**config.mk**
```make
export PLATFORM = ihp-sg13g2
export DESIGN_NAME = axis_pkt_rr_arb
export DESIGN_NICKNAME = d
export VERILOG_FILES = /design/src/rtl/axis_arb_pkg.sv /design/src/rtl/axis_skid.sv /design/src/rtl/axis_pkt_rr_arb.sv
export SDC_FILE = /design/constraint.sdc
export NUM_CORES = 1
export LEC_CHECK = 0
export BUFFER_PORTS_ARGS = -buffer_cell sg13g2_buf_2
export CAP_MARGIN = 10
export CORE_MARGIN = 25
export CORE_UTILIZATION = 50
export DETAILED_ROUTE_END_ITERATION = 16
export PLACE_DENSITY = 0.76
export SETUP_SLACK_MARGIN = 0.2
export SYNTH_ARGS = -nofsm -noshare
export SYNTH_HDL_FRONTEND = slang
export SYNTH_SLANG_ARGS = --single-unit
```
**constraint.sdc**
```tcl
create_clock -name axis_aclk -period 2.35 [get_ports axis_aclk]
set_input_delay 0.1175 -clock axis_aclk [delete_from_list [all_inputs] [get_ports axis_aclk]]
set_output_delay 0.1175 -clock axis_aclk [all_outputs]
set_load 0.005 [all_outputs]
```
**src/rtl/axis_arb_pkg.sv**
```systemverilog
`default_nettype none
// ============================================================================
// Module   : axis_arb_pkg
// Purpose  : Shared types and default widths for the AXI-Stream packet
//            round-robin arbiter and its output skid buffer.
// Contents : arb_state_e - arbiter state enumeration (IDLE, GNT0, GNT1)
//            DATA_W_DEF  - default tdata width
//            CNT_W_DEF   - default per-source packet counter width
// Revision : 1.0 - initial release
// ============================================================================
package axis_arb_pkg;

  localparam int unsigned DATA_W_DEF = 32;
  localparam int unsigned CNT_W_DEF  = 16;

  typedef enum logic [1:0] {
    IDLE = 2'd0,
    GNT0 = 2'd1,
    GNT1 = 2'd2
  } arb_state_e;

endpackage : axis_arb_pkg
`default_nettype wire

```
**src/rtl/axis_skid.sv**
```systemverilog
`default_nettype none
// ============================================================================
// Module   : axis_skid
// Purpose  : Two-entry skid buffer. It sustains one beat per cycle while the
//            sink is ready and absorbs up to two beats when the sink stalls,
//            so the upstream ready only has to drop once both entries are full.
// Ports    : clk_i/rst_i      - clock, asynchronous active-high reset
//            s_data_i/s_valid_i/s_ready_o - upstream payload handshake
//            m_data_o/m_valid_o/m_ready_i - downstream payload handshake
// Revision : 1.0 - initial release
// ============================================================================
module axis_skid
  import axis_arb_pkg::*;
#(
  parameter int unsigned WIDTH = DATA_W_DEF + 2
) (
  input  logic             clk_i,
  input  logic             rst_i,
  input  logic [WIDTH-1:0] s_data_i,
  input  logic             s_valid_i,
  output logic             s_ready_o,
  output logic [WIDTH-1:0] m_data_o,
  output logic             m_valid_o,
  input  logic             m_ready_i
);

  // Payload storage is deliberately not reset: it is only observed while the
  // occupancy count says the entry holds a live beat.
  logic [WIDTH-1:0] mem_q [2];
  logic             wr_ptr_q;
  logic             rd_ptr_q;
  logic [1:0]       cnt_q;
  logic             push;
  logic             pop;

  assign s_ready_o = (cnt_q != 2'd2);
  assign m_valid_o = (cnt_q != 2'd0);
  assign m_data_o  = mem_q[rd_ptr_q];
  assign push      = s_valid_i & s_ready_o;
  assign pop       = m_valid_o & m_ready_i;

  always_ff @(posedge clk_i or posedge rst_i) begin
    if (rst_i) begin
      wr_ptr_q <= 1'b0;
      rd_ptr_q <= 1'b0;
      cnt_q    <= 2'd0;
    end else begin
      if (push) wr_ptr_q <= ~wr_ptr_q;
      if (pop)  rd_ptr_q <= ~rd_ptr_q;
      case ({push, pop})
        2'b10:   cnt_q <= cnt_q + 2'd1;
        2'b01:   cnt_q <= cnt_q - 2'd1;
        default: cnt_q <= cnt_q;
      endcase
    end
  end

  always_ff @(posedge clk_i) begin
    if (push) mem_q[wr_ptr_q] <= s_data_i;
  end

endmodule : axis_skid
`default_nettype wire

```
**src/rtl/axis_pkt_rr_arb.sv**
```systemverilog
`default_nettype none
// ============================================================================
// Module   : axis_pkt_rr_arb
// Purpose  : Packet-granular round-robin arbiter merging two AXI-Stream
//            sources onto one master through a 2-entry skid buffer. A grant
//            is held until the granted source's tlast beat transfers, then
//            the arbiter spends one IDLE cycle before the next grant.
// Ports    : axis_aclk/axis_areset       - clock, async active-high reset
//            s0_axis_*                   - source 0 slave stream
//            s1_axis_*                   - source 1 slave stream
//            m_axis_* / m_axis_tid       - merged master stream, source index
//            pkt_cnt0 / pkt_cnt1         - wrapping completed-packet counts
// Revision : 1.0 - initial release
// ============================================================================
module axis_pkt_rr_arb
  import axis_arb_pkg::*;
#(
  parameter int unsigned DATA_W = DATA_W_DEF,
  parameter int unsigned CNT_W  = CNT_W_DEF
) (
  input  logic              axis_aclk,
  input  logic              axis_areset,

  input  logic [DATA_W-1:0] s0_axis_tdata,
  input  logic              s0_axis_tvalid,
  output logic              s0_axis_tready,
  input  logic              s0_axis_tlast,

  input  logic [DATA_W-1:0] s1_axis_tdata,
  input  logic              s1_axis_tvalid,
  output logic              s1_axis_tready,
  input  logic              s1_axis_tlast,

  output logic [DATA_W-1:0] m_axis_tdata,
  output logic              m_axis_tvalid,
  input  logic              m_axis_tready,
  output logic              m_axis_tlast,
  output logic              m_axis_tid,

  output logic [CNT_W-1:0]  pkt_cnt0,
  output logic [CNT_W-1:0]  pkt_cnt1
);

  localparam int unsigned PAY_W = DATA_W + 2;

  arb_state_e        state_q;
  logic              last_grant_q;
  logic [CNT_W-1:0]  cnt0_q;
  logic [CNT_W-1:0]  cnt1_q;

  logic              skid_rdy;
  logic              xfer0;
  logic              xfer1;
  logic              sel_gnt1;
  logic [PAY_W-1:0]  skid_in;
  logic [PAY_W-1:0]  skid_out;
  logic              skid_vld;

  // Ready is only offered to the granted source; IDLE always stalls both.
  assign s0_axis_tready = (state_q == GNT0) & skid_rdy;
  assign s1_axis_tready = (state_q == GNT1) & skid_rdy;
  assign xfer0          = s0_axis_tvalid & s0_axis_tready;
  assign xfer1          = s1_axis_tvalid & s1_axis_tready;

  // Payload packing: {tid, tlast, tdata}.
  assign sel_gnt1 = (state_q == GNT1);
  assign skid_in  = sel_gnt1 ? {1'b1, s1_axis_tlast, s1_axis_tdata}
                             : {1'b0, s0_axis_tlast, s0_axis_tdata};

  always_ff @(posedge axis_aclk or posedge axis_areset) begin
    if (axis_areset) begin
      state_q      <= IDLE;
      // Pointing at source 1 makes source 0 win the first tie after reset.
      last_grant_q <= 1'b1;
      cnt0_q       <= '0;
      cnt1_q       <= '0;
    end else begin
      case (state_q)
        IDLE: begin
          if (s0_axis_tvalid && s1_axis_tvalid)
            state_q <= last_grant_q ? GNT0 : GNT1;
          else if (s0_axis_tvalid)
            state_q <= GNT0;
          else if (s1_axis_tvalid)
            state_q <= GNT1;
        end
        GNT0: begin
          if (xfer0 && s0_axis_tlast) begin
            state_q      <= IDLE;
            last_grant_q <= 1'b0;
            cnt0_q       <= cnt0_q + 1'b1;
          end
        end
        GNT1: begin
          if (xfer1 && s1_axis_tlast) begin
            state_q      <= IDLE;
            last_grant_q <= 1'b1;
            cnt1_q       <= cnt1_q + 1'b1;
          end
        end
        default: state_q <= IDLE;
      endcase
    end
  end

  axis_skid #(
    .WIDTH (PAY_W)
  ) u_skid (
    .clk_i     (axis_aclk),
    .rst_i     (axis_areset),
    .s_data_i  (skid_in),
    .s_valid_i (xfer0 | xfer1),
    .s_ready_o (skid_rdy),
    .m_data_o  (skid_out),
    .m_valid_o (skid_vld),
    .m_ready_i (m_axis_tready)
  );

  // Sideband bits are qualified by valid so tid/tlast read 0 while the buffer
  // is empty (including during reset), since the storage itself is not reset.
  assign m_axis_tvalid = skid_vld;
  assign m_axis_tdata  = skid_out[DATA_W-1:0];
  assign m_axis_tlast  = skid_vld & skid_out[DATA_W];
  assign m_axis_tid    = skid_vld & skid_out[DATA_W+1];

  assign pkt_cnt0 = cnt0_q;
  assign pkt_cnt1 = cnt1_q;

endmodule : axis_pkt_rr_arb
`default_nettype wire

```
==> out/metrics.csv, run 1 <==
stage,metric,value,unit
routing,Initial DRT Pass Iterations,4,
sta,crit share post-route,70.9,%
global_routing,Total Routing Usage GR,6.85,%
finish,final-stage net count,706,
pwr,Leakage,0.523,uW
clocking,H-tree Lvls,4,
sta,Slew @ Worst Pin,0.432,ns
critical_path,Worst EP arrival,1.55,ns
pwr,Cell Pwr Density,588,nW/um^2
critical_path,"slowest stage delay, CP",0.30,ns
sta,RSZ-0062 raised after global routing,false,
critical_path,cells along the critical path,nand2b_1 -> buf_1 -> buf_1 -> nor2_1 -> buf_2,
floorplan,Tap Count,0,
pwr,combinational share of power,31.5,%
floorplan,Site Rows,36,
routing,routed vias/inst,5.46,
floorplan,total die area,35400,sq um
critical_path,crit-path max FO,7,
routing,routed length per instance,28.3,microns
flow_run,Max Cap Violations,0,
critical_path,most frequent cell on the critical path,buf_1,
pwr,Clk network pwr share,13.9,%
synthesis,most frequent cell after synthesis,mux2_1,
routing,antenna-violating nets left,0,
critical_path,WS Path Type,reg2out,
clocking,CTS tree,done,
finish,ANT cells,0,
place,Routability Congestion,0.545,
sta,setup_tns,0,ns
finish,share of layout cells above drive strength 1,26.8,%
routing,via count,3486,
global_routing,antenna violations before repair,0,
clocking,Skew-Pair Late Insertion Delay,0.34,ns
routing,DRT iter0 DRCs,105,
floorplan,Core ar.,18700,sq um
floorplan,Die Height,188,microns
outcome,failing checks,max-fanout violations,
synthesis,Synth warnings,1,
critical_path,crit path launch type,register,
clocking,root buf cell,buf_4,
critical_path,critical path's top delay family,buffers and inverters,
synthesis,post-synthesis sequential area ratio,54.9,%
critical_path,Worst Setup End Kind,primary output,
synthesis,synth cell count leaders,"mux2_1 (129), dfrbpq_1 (107), xor2_1 (17)",
place,DP Cell Count,615,
sta,slew margin rel.,82.8,%
synthesis,mapped cell area,9550,sq um
synthesis,"top cells by area, synth","dfrbpq_1 (55%), mux2_1 (25%), xor2_1 (2.6%), xnor2_1 (2.4%), buf_16 (1.9%)",
pwr,Peak VDD IR,7.36,mV
global_routing,grt ovf,0,
sta,final worst path period need,1.67,ns
clocking,CTS Sinks,107,
synthesis,post-synth cell types,30,
critical_path,Worst Path Buf+Inv,3,
finish,Syn-to-layout area delta,20.7,%
clocking,Post-CTS Setup Inserts,0,
clocking,Resize count post-CTS,0,
synthesis,Synth area leader,dfrbpq_1,
place,Place WS,0.690,ns
place,Port Buf Inserts,139,
pwr,internal power,5260,uW
clocking,clk slew on worst S/H paths,0.03,ns
finish,Final Util,61.5,%
floorplan,Initial Utilization,51.0,%
synthesis,Synth Area per Inst,23.5,sq um
place,Post-DP HPWL,14800,microns
clocking,clk buf depth,2,
hold_path,HP Class,in2reg,
sta,final hold vios,0,
global_routing,vias in the first global route,3917,
sta,clock skew,0.00230,ns
sta,pins over their fanout limit,1,
synthesis,Synth top area share,54.9,%
pwr,P_sw,1510,uW
clocking,hold_buf cts,1,
sta,FMAX,601,MHz
global_routing,largest net degree at the start of global routing,17,
sta,Final setup viols,0,
critical_path,Slowest cell on crit path,nand2b_1,
sta,Final Max Slew Viols,0,
routing,WL final,18100,microns
synthesis,main flop type after synthesis,dfrbpq_1,
floorplan,I/O pins,140,
synthesis,Synth Register Bits,107,
routing,# DRC,0,
pwr,power consumption,6770,uW
outcome,status,finished with violations,
floorplan,die width,188,microns
pwr,switching fraction of total power,22.3,%
clocking,Num CTS Buffers,17,
sta,PnR worst setup slack,0.685,ns
pwr,sequential share of power,54.6,%
critical_path,CP required,2.23,ns
finish,post-route insts no fill,638,
synthesis,Post-Syn Instances,406,
global_routing,first-pass GRT wire length,27500,microns
[area by class of cell]
cell class                      instances  area (sq um)
Fill cell                             954          7220
Sequential cell                       107          5240
Multi-Input combinational cell        261          3820
Timing Repair Buffer                  168          1490
Tie cell                               68           494
Clock buffer                           17           392
Inverter                               12          65.3
Clock inverter                          5          27.2
[worst register-to-register path, stage by stage (launching register included)]
cell and delay [ns]:
dfrbpq_1 0.24, nor2b_2 0.19, a22oi_1 0.22, nor3_2 0.26
buf_2 0.22, buf_1 0.21, mux2_1 0.20
[path summary, 6_finish.rpt]
path,from,endpoint,slack [ns],depth (start not counted)
max,state_q[1]$_DFFE_PP0P_,s1_axis_tready,0.68,5
min,s1_axis_tvalid,state_q[0]$_DFFE_PP0P_,0.07,4
max reg2reg,state_q[1]$_DFFE_PP0P_,u_skid.mem_q[1][9]$_DFFE_PP_,0.70,6
min reg2reg,pkt_cnt0[15]$_DFFE_PP0P_,pkt_cnt0[15]$_DFFE_PP0P_,0.28,1
max in group asynchronous,axis_areset,state_q[0]$_DFFE_PP0P_,1.71,4
min in group asynchronous,axis_areset,pkt_cnt1[3]$_DFFE_PP0P_,0.10,2
[cell usage in the layout, fill, tap and decap left out, types with 7 or more instances in the layout]
cell type  synthesis  routed
buf_1             11      24
buf_8              3      16
mux2_1           129     129
dfrbpq_1         107     107
xor2_1            17      17
nand3_1            9       9
nor2_1            10      10
buf_2              3     143
xnor2_1           16      16
tiehi              1      68
nor3_1            11      11
nand4_1            7       7
nand2b_1          10      10
inv_1             12      17
nand2_1           15      15
[power by group through the flow]
stage / sequential [uW] / combinational [uW] / clock, uW
final: 3700 / 2130 / 942
after global routing: 3760 / 2350 / 1030
after CTS: 3710 / 2200 / 974
after detailed placement: 3730 / 2180 / 0
after global placement: 3710 / 2130 / 0
after floorplan: 3630 / 1610 / 0
[layer usage]
layer   global-route usage (%)  routed length, microns  part of all wire, %  up-vias
Metal2                    17.0                    9820                   54     1552
Metal3                    11.0                    8010                   44       29
Metal5                       0                      28                 0.15        -
Metal4                       0                     219                  1.2        3
Metal1                       -                       -                    -     1902
[sequential cells by signal, summed over array words and instances, names as in the netlist]
signal           flops
state_q              2
u_skid.cnt_q         2
pkt_cnt0            16
u_skid.rd_ptr_q      1
last_grant_q         1
pkt_cnt1            16
u_skid.wr_ptr_q      1
u_skid.mem_q        68
[kinds of logic after synthesis]
logic type | count (synthesis) | share of synthesized area (%)
AOI/OAI and AO/OA | 8 | 0.778
muxes | 134 | 25.5
xor gates and xnor gates | 33 | 5.01
and+or+nand+nor | 86 | 8.66
other | 1 | 0.0760
buffers and inverters | 37 | 5.05
DFF | 107 | 54.9
[stage by stage]
| step | cell area [sq um] | hold WS [ns] |
|---|---|---|
| after CTS | 11500 | 0.0533 |
| after global placement | 11100 | 0.268 |
| final | 11500 | 0.0720 |
| after global routing | 11500 | 0.0444 |
| after detailed placement | 11100 | 0.271 |
| after floorplan | 10000 | 0.264 |
(Power assumes the default switching activity.)
==> run 2: changes to the inputs <==
==> constraint.sdc (replaced) <==
create_clock -name axis_aclk -period 1.6 [get_ports axis_aclk]
set_input_delay 0.08 -clock axis_aclk [delete_from_list [all_inputs] [get_ports axis_aclk]]
set_output_delay 0.08 -clock axis_aclk [all_outputs]
set_load 0.005 [all_outputs]
==> out/metrics.csv, run 2 (same netlist as run 1, synthesis figures left out) <==
stage,metric,value,unit,change
outcome,status,finished with violations,,
outcome,failing checks,max-fanout violations,,
place,Routability Congestion,0.543,,-0.48%
critical_path,Worst Setup End Kind,register,,
place,Port Buf Inserts,139,,unchanged
critical_path,Worst Path Buf+Inv,2,,-1
place,Post-DP HPWL,14700,microns,-0.72%
finish,final-stage net count,719,,+1.8%
sta,slew margin rel.,86.0,%,+3.3 points
routing,DRT iter0 DRCs,132,,+26%
sta,FMAX,781,MHz,
sta,final hold vios,0,,unchanged
critical_path,"slowest stage delay, CP",0.24,ns,-0.06 ns
global_routing,first-pass GRT wire length,27100,microns,-1.5%
global_routing,antenna violations before repair,0,,unchanged
floorplan,Initial Utilization,51.0,%,unchanged
critical_path,WS Path Type,reg2reg,,
critical_path,Slowest cell on crit path,dfrbpq_1,,
clocking,Skew-Pair Late Insertion Delay,0.34,ns,about the same
finish,largest reg by FF count,u_skid.mem_q,,
clocking,clk buf depth,2,,unchanged
routing,Metal2 WL,9900,microns,+0.78%
global_routing,vias in the first global route,3925,,+0.20%
global_routing,grt ovf,0,,unchanged
sta,Final setup viols,0,,unchanged
global_routing,largest net degree at the start of global routing,17,,unchanged
sta,crit share post-route,80.0,%,
sta,pins over their fanout limit,1,,unchanged
hold_path,HP Class,in2async,,
place,DP Cell Count,623,,+1.3%
critical_path,cells along the critical path,nor2b_2 -> a22oi_1 -> nor3_2 -> buf_2 -> buf_4 -> mux2_1,,
finish,most frequent cells in the layout,"buf_2 (146), mux2_1 (129), dfrbpq_1 (105), tiehi (68), buf_1 (28)",,
routing,# DRC,0,,unchanged
sta,RSZ-0062 raised after global routing,false,,
floorplan,Die Height,188,microns,unchanged
pwr,Leakage,0.522,uW,-0.34%
finish,Final Util,62.3,%,+0.82 points
clocking,CTS tree,done,,
clocking,H-tree Lvls,4,,unchanged
clocking,clk slew on worst S/H paths,0.04,ns,about the same
critical_path,CP required,1.82,ns,-0.41 ns
critical_path,Worst EP arrival,1.50,ns,-0.05 ns
finish,max FFs per register,68,,unchanged
finish,"most common cell after layout, fill and taps aside",buf_2,,
floorplan,Tap Count,0,,unchanged
routing,Metal3 routed WL,7970,microns,-0.50%
finish,post-route insts no fill,651,,+2.0%
routing,antenna-violating nets left,0,,unchanged
pwr,Peak VDD IR,6.74,mV,-8.4%
clocking,Num CTS Buffers,17,,unchanged
routing,Top Layer Used,Metal4,,
finish,share of layout cells above drive strength 1,28.0,%,+1.2 points
pwr,Cell Pwr Density,857,nW/um^2,+46%
critical_path,crit-path max FO,8,,+1
critical_path,critical path's top delay family,buffers and inverters,,
routing,WL final,18000,microns,-0.35%
pwr,power consumption,10000,uW,+48%
sta,clock skew,0.00544,ns,+0.00314 ns
routing,routed length per instance,27.7,microns,-2.3%
routing,Initial DRT Pass Iterations,4,,unchanged
sta,final worst path period need,1.28,ns,
routing,via count,3548,,+1.8%
flow_run,Max Cap Violations,0,,unchanged
routing,routed vias/inst,5.45,,-0.25%
finish,Syn-to-layout area delta,22.3,%,
floorplan,total die area,35400,sq um,unchanged
floorplan,Site Rows,36,,unchanged
sta,Slew @ Worst Pin,0.350,ns,-0.0819 ns
clocking,CTS Sinks,107,,unchanged
sta,Final Max Slew Viols,0,,unchanged
clocking,root buf cell,buf_4,,
floorplan,I/O pins,140,,unchanged
finish,post-route cell area,11700,sq um,+1.3%
routing,Metal4 wire length,147,microns,-33%
finish,ANT cells,0,,unchanged
sta,setup_tns,0,ns,unchanged
floorplan,die width,188,microns,unchanged
floorplan,Core ar.,18700,sq um,unchanged
global_routing,Total Routing Usage GR,6.77,%,-0.082 points
place,placed instance area,11100,sq um,+0.51%
critical_path,crit path launch type,register,,
run 2: cell count changes in the layout (fill, tap and decap cells not counted):
cell | before | now
nand2b_2 | 0 | 1
buf_4 | 1 | 6
nand2b_1 | 10 | 9
buf_1 | 24 | 28
dlygate4sd3_1 | 1 | 2
dfrbpq_1 | 107 | 105
buf_2 | 143 | 146
dfrbpq_2 | 0 | 2
run 2: layout make-up:
cell class                 count  area, sq um
fill                         914         7060
timing repair buffer         181         1630
tie                           68          494
inverter                      12         65.3
sequential                   107         5250
clock inverter                 5         27.2
multi-input combinational    261         3830
clock buffer                  17          392
run 2: final timing paths:
check / end / depth (start not counted) / startpoint / slack, ns
max reg2reg: u_skid.mem_q[1][13]$_DFFE_PP_ / 6 / state_q[1]$_DFFE_PP0P_ / 0.32
max in group asynchronous: pkt_cnt1[8]$_DFFE_PP0P_ / 4 / axis_areset / 1.07
min in group axis_aclk: state_q[0]$_DFFE_PP0P_ / 5 / s0_axis_tvalid / 0.03
min reg2reg: pkt_cnt1[15]$_DFFE_PP0P_ / 1 / pkt_cnt1[15]$_DFFE_PP0P_ / 0.28
min: pkt_cnt0[4]$_DFFE_PP0P_ / 2 / axis_areset / 0.03
max: u_skid.mem_q[1][13]$_DFFE_PP_ / 6 / state_q[1]$_DFFE_PP0P_ / 0.32
run 2: power by group:
part / switching, uW / internal [uW] / total, uW
sequential: 397 / 5030 / 5430
clock: 640 / 765 / 1400
combinational: 1200 / 1990 / 3180
run 2: timing repair:
action / CTS / global route
cloned: 0 / 0
hold buffers: 1 / 1
endpoints found under the hold margin: 3 / 2
pin swaps: 0 / 2
setup endpoints to repair: 10 / 60
resized for setup: 2 / 13
setup buffers: 0 / 4
run 2: through the flow:
| step | setup WS (ns) | hold WS, ns |
|---|---|---|
| 3_3_place_gp | 0.256 | 0.268 |
| 2_1_floorplan | 0.458 | 0.246 |
| 6_report | 0.319 | 0.0273 |
| 4_1_cts | 0.209 | 0.000600 |
| 5_1_grt | 0.198 | 0.00205 |
| 3_5_place_dp | 0.198 | 0.272 |
run 2: routing by layer:
layer	vias up	track usage, %
Metal5	-	0
Metal4	0	0
Metal3	28	11.0
Metal2	1598	16.6
Metal1	1922	-
==> run 3: changes to the inputs <==
--- a/config.mk
+++ b/config.mk
@@ -8,9 +8,9 @@
 export BUFFER_PORTS_ARGS = -buffer_cell sg13g2_buf_2
 export CAP_MARGIN = 10
 export CORE_MARGIN = 25
-export CORE_UTILIZATION = 50
+export CORE_UTILIZATION = 49
 export DETAILED_ROUTE_END_ITERATION = 16
-export PLACE_DENSITY = 0.76
+export PLACE_DENSITY = 0.78
 export SETUP_SLACK_MARGIN = 0.2
 export SYNTH_ARGS = -nofsm -noshare
 export SYNTH_HDL_FRONTEND = slang
==> constraint.sdc (replaced) <==
create_clock -name axis_aclk -period 1.1 [get_ports axis_aclk]
set_input_delay 0.055 -clock axis_aclk [delete_from_list [all_inputs] [get_ports axis_aclk]]
set_output_delay 0.055 -clock axis_aclk [all_outputs]
set_load 0.005 [all_outputs]
==> out/metrics.csv, run 3 (same netlist as run 1, synthesis figures left out) <==
stage,metric,value,unit,change
outcome,status,finished with violations,,
outcome,failing checks,"max-fanout violations, negative setup slack",,
global_routing,vias in the first global route,4106,,+4.6%
floorplan,I/O pins,140,,unchanged
clocking,clk slew on worst S/H paths,0.03,ns,about the same
clocking,Skew-Pair Late Insertion Delay,0.30,ns,-0.04 ns
sta,Slew @ Worst Pin,0.229,ns,-0.121 ns
critical_path,cells along the critical path,nor2b_2 -> a22oi_1 -> or3_2 -> buf_8 -> buf_16 -> mux2_1,,
critical_path,crit-path max FO,6,,-2
routing,antenna-violating nets left,0,,unchanged
finish,share of layout cells above drive strength 1,37.7,%,+9.8 points
routing,WL final,19900,microns,+10%
hold_path,HP Class,in2reg,,
critical_path,Worst Setup End Kind,register,,
sta,final hold slack,0.0433,ns,+0.0160 ns
finish,"most common cell after layout, fill and taps aside",buf_2,,
sta,RSZ-0062 raised after global routing,true,,
critical_path,"slowest stage delay, CP",0.25,ns,about the same
sta,pins over their fanout limit,1,,unchanged
sta,clock skew,0.00527,ns,-0.000171 ns
critical_path,Slowest cell on crit path,or3_2,,
floorplan,total die area,36000,sq um,+1.5%
routing,Initial DRT Pass Iterations,4,,unchanged
sta,FMAX,852,MHz,+9.1%
floorplan,Core ar.,18900,sq um,+0.70%
pwr,Cell Pwr Density,1300,nW/um^2,+51%
pwr,Peak VDD IR,12.5,mV,+85%
global_routing,grt ovf,0,,unchanged
finish,final-stage net count,774,,+7.6%
floorplan,Initial Utilization,50.6,%,-0.35 points
global_routing,first-pass GRT wire length,29300,microns,+8.3%
pwr,Leakage,0.458,uW,-12%
global_routing,Total Routing Usage GR,7.24,%,+0.48 points
global_routing,largest net degree at the start of global routing,17,,unchanged
critical_path,CP required,1.27,ns,-0.55 ns
clocking,clk buf depth,2,,unchanged
floorplan,Tap Count,0,,unchanged
finish,max FFs per register,68,,unchanged
finish,ANT cells,0,,unchanged
global_routing,antenna violations before repair,0,,unchanged
finish,most frequent cells in the layout,"buf_2 (152), mux2_1 (129), dfrbpq_1 (96), tiehi (68), buf_1 (52)",,
sta,crit share post-route,107,%,+27 points
floorplan,Site Rows,36,,unchanged
sta,final worst path period need,1.17,ns,-0.107 ns
finish,Syn-to-layout area delta,42.3,%,
place,Port Buf Inserts,139,,unchanged
place,Post-DP HPWL,15100,microns,+2.8%
floorplan,die width,190,microns,+0.74%
sta,PnR worst setup slack,-0.0734,ns,-0.393 ns
place,Routability Congestion,0.549,,+1.2%
routing,Metal2 WL,11200,microns,+13%
sta,final hold vios,0,,unchanged
sta,slew margin rel.,90.9,%,+4.8 points
routing,routed vias/inst,5.32,,-2.5%
clocking,CTS tree,done,,
flow_run,Max Cap Violations,0,,unchanged
routing,DRT iter0 DRCs,191,,+45%
clocking,H-tree Lvls,4,,unchanged
routing,via count,3806,,+7.3%
sta,Final setup viols,81,,+81
routing,routed length per instance,27.8,microns,+0.33%
sta,Final Max Slew Viols,0,,unchanged
critical_path,Worst R2R Setup Slack,-0.07,ns,-0.39 ns
sta,setup_tns,-2.46,ns,-2.46 ns
critical_path,crit path launch type,register,,
finish,largest reg by FF count,u_skid.mem_q,,
floorplan,Die Height,190,microns,+0.74%
routing,Metal3 routed WL,8190,microns,+2.8%
finish,fill count,790,,-14%
critical_path,Worst EP arrival,1.34,ns,-0.16 ns
pwr,power consumption,17600,uW,+76%
routing,# DRC,0,,unchanged
clocking,CTS Sinks,107,,unchanged
clocking,Num CTS Buffers,17,,unchanged
critical_path,WS Path Type,reg2reg,,
routing,Metal4 wire length,497,microns,+240%
clocking,root buf cell,buf_8,,
==> run 3: cell count changes in the layout (fill, tap and decap cells not counted), sizes merged <==
cell / delta
buf: +65
==> run 3: final timing paths <==
path	from	endpoint	cells after the start
worst min-delay path	s1_axis_tlast	pkt_cnt1[0]$_DFFE_PP0P_	3
min in group asynchronous	axis_areset	pkt_cnt1[1]$_DFFE_PP0P_	3
worst max-delay path	state_q[1]$_DFFE_PP0P_	u_skid.mem_q[0][3]$_DFFE_PP_	6
worst min register to register	pkt_cnt0[15]$_DFFE_PP0P_	pkt_cnt0[15]$_DFFE_PP0P_	1
max in group asynchronous	axis_areset	u_skid.wr_ptr_q$_DFFE_PP0P_	4
worst max register to register	state_q[1]$_DFFE_PP0P_	u_skid.mem_q[0][3]$_DFFE_PP_	6
==> run 3: layout make-up <==
cell class                      count  area [sq um]  share of cell area [%]
Clock buffer                       27           822                    6.05
Clock inverter                      5          27.2                   0.200
Inverter                           12          68.9                   0.507
Multi-Input combinational cell    261          4030                    29.7
Sequential cell                   107          5260                    38.7
Tie cell                           68           494                    3.63
Timing Repair Buffer              236          2890                    21.2
==> run 3: critical path, delay by kind of cell (launching register included) <==
family                 cells  cell delay (ns)
flip-flops                 1             0.21
AO/OA/AOI/OAI              1             0.13
multiplexers               1             0.14
AND/OR/NAND/NOR            2             0.39
buffers and inverters      2             0.18
==> run 3: per-layer routing <==
metal   share of wire [%]  track usage [%]  up-vias
Metal1                  -                -     2055
Metal2                 56             19.0     1689
Metal3                 41             10.8       62
Metal4                2.5                0        0
Metal5                  0                0        -
==> run 3: repair_timing <==
| item | CTS | global route |
|---|---|---|
| setup buffers | 24 | 22 |
| hold endpoints to repair | 3 | 0 |
| hold buffers | 2 | 0 |
| pin swaps | 19 | 21 |
| gates resized for setup | 53 | 24 |
| setup endpoints to repair | 142 | 144 |
==> run 3: metrics by stage <==
step,std cells,setup slack (ns),cell area (sq um),util [%]
3_5_place_dp,636,-0.0429,11700,61.9
3_3_place_gp,636,0.00708,11700,61.9
6_report,716,-0.0734,13600,72.0
5_1_grt,716,-0.151,13600,72.0
2_1_floorplan,473,-0.0101,10300,-
4_1_cts,694,-0.0387,13200,70.0
==> run 3: power by group <==
part           total [uW]  switching, uW  internal [uW]
registers            7970            616           7350
logic                6230           2080           4160
clock network        3410           1120           2290
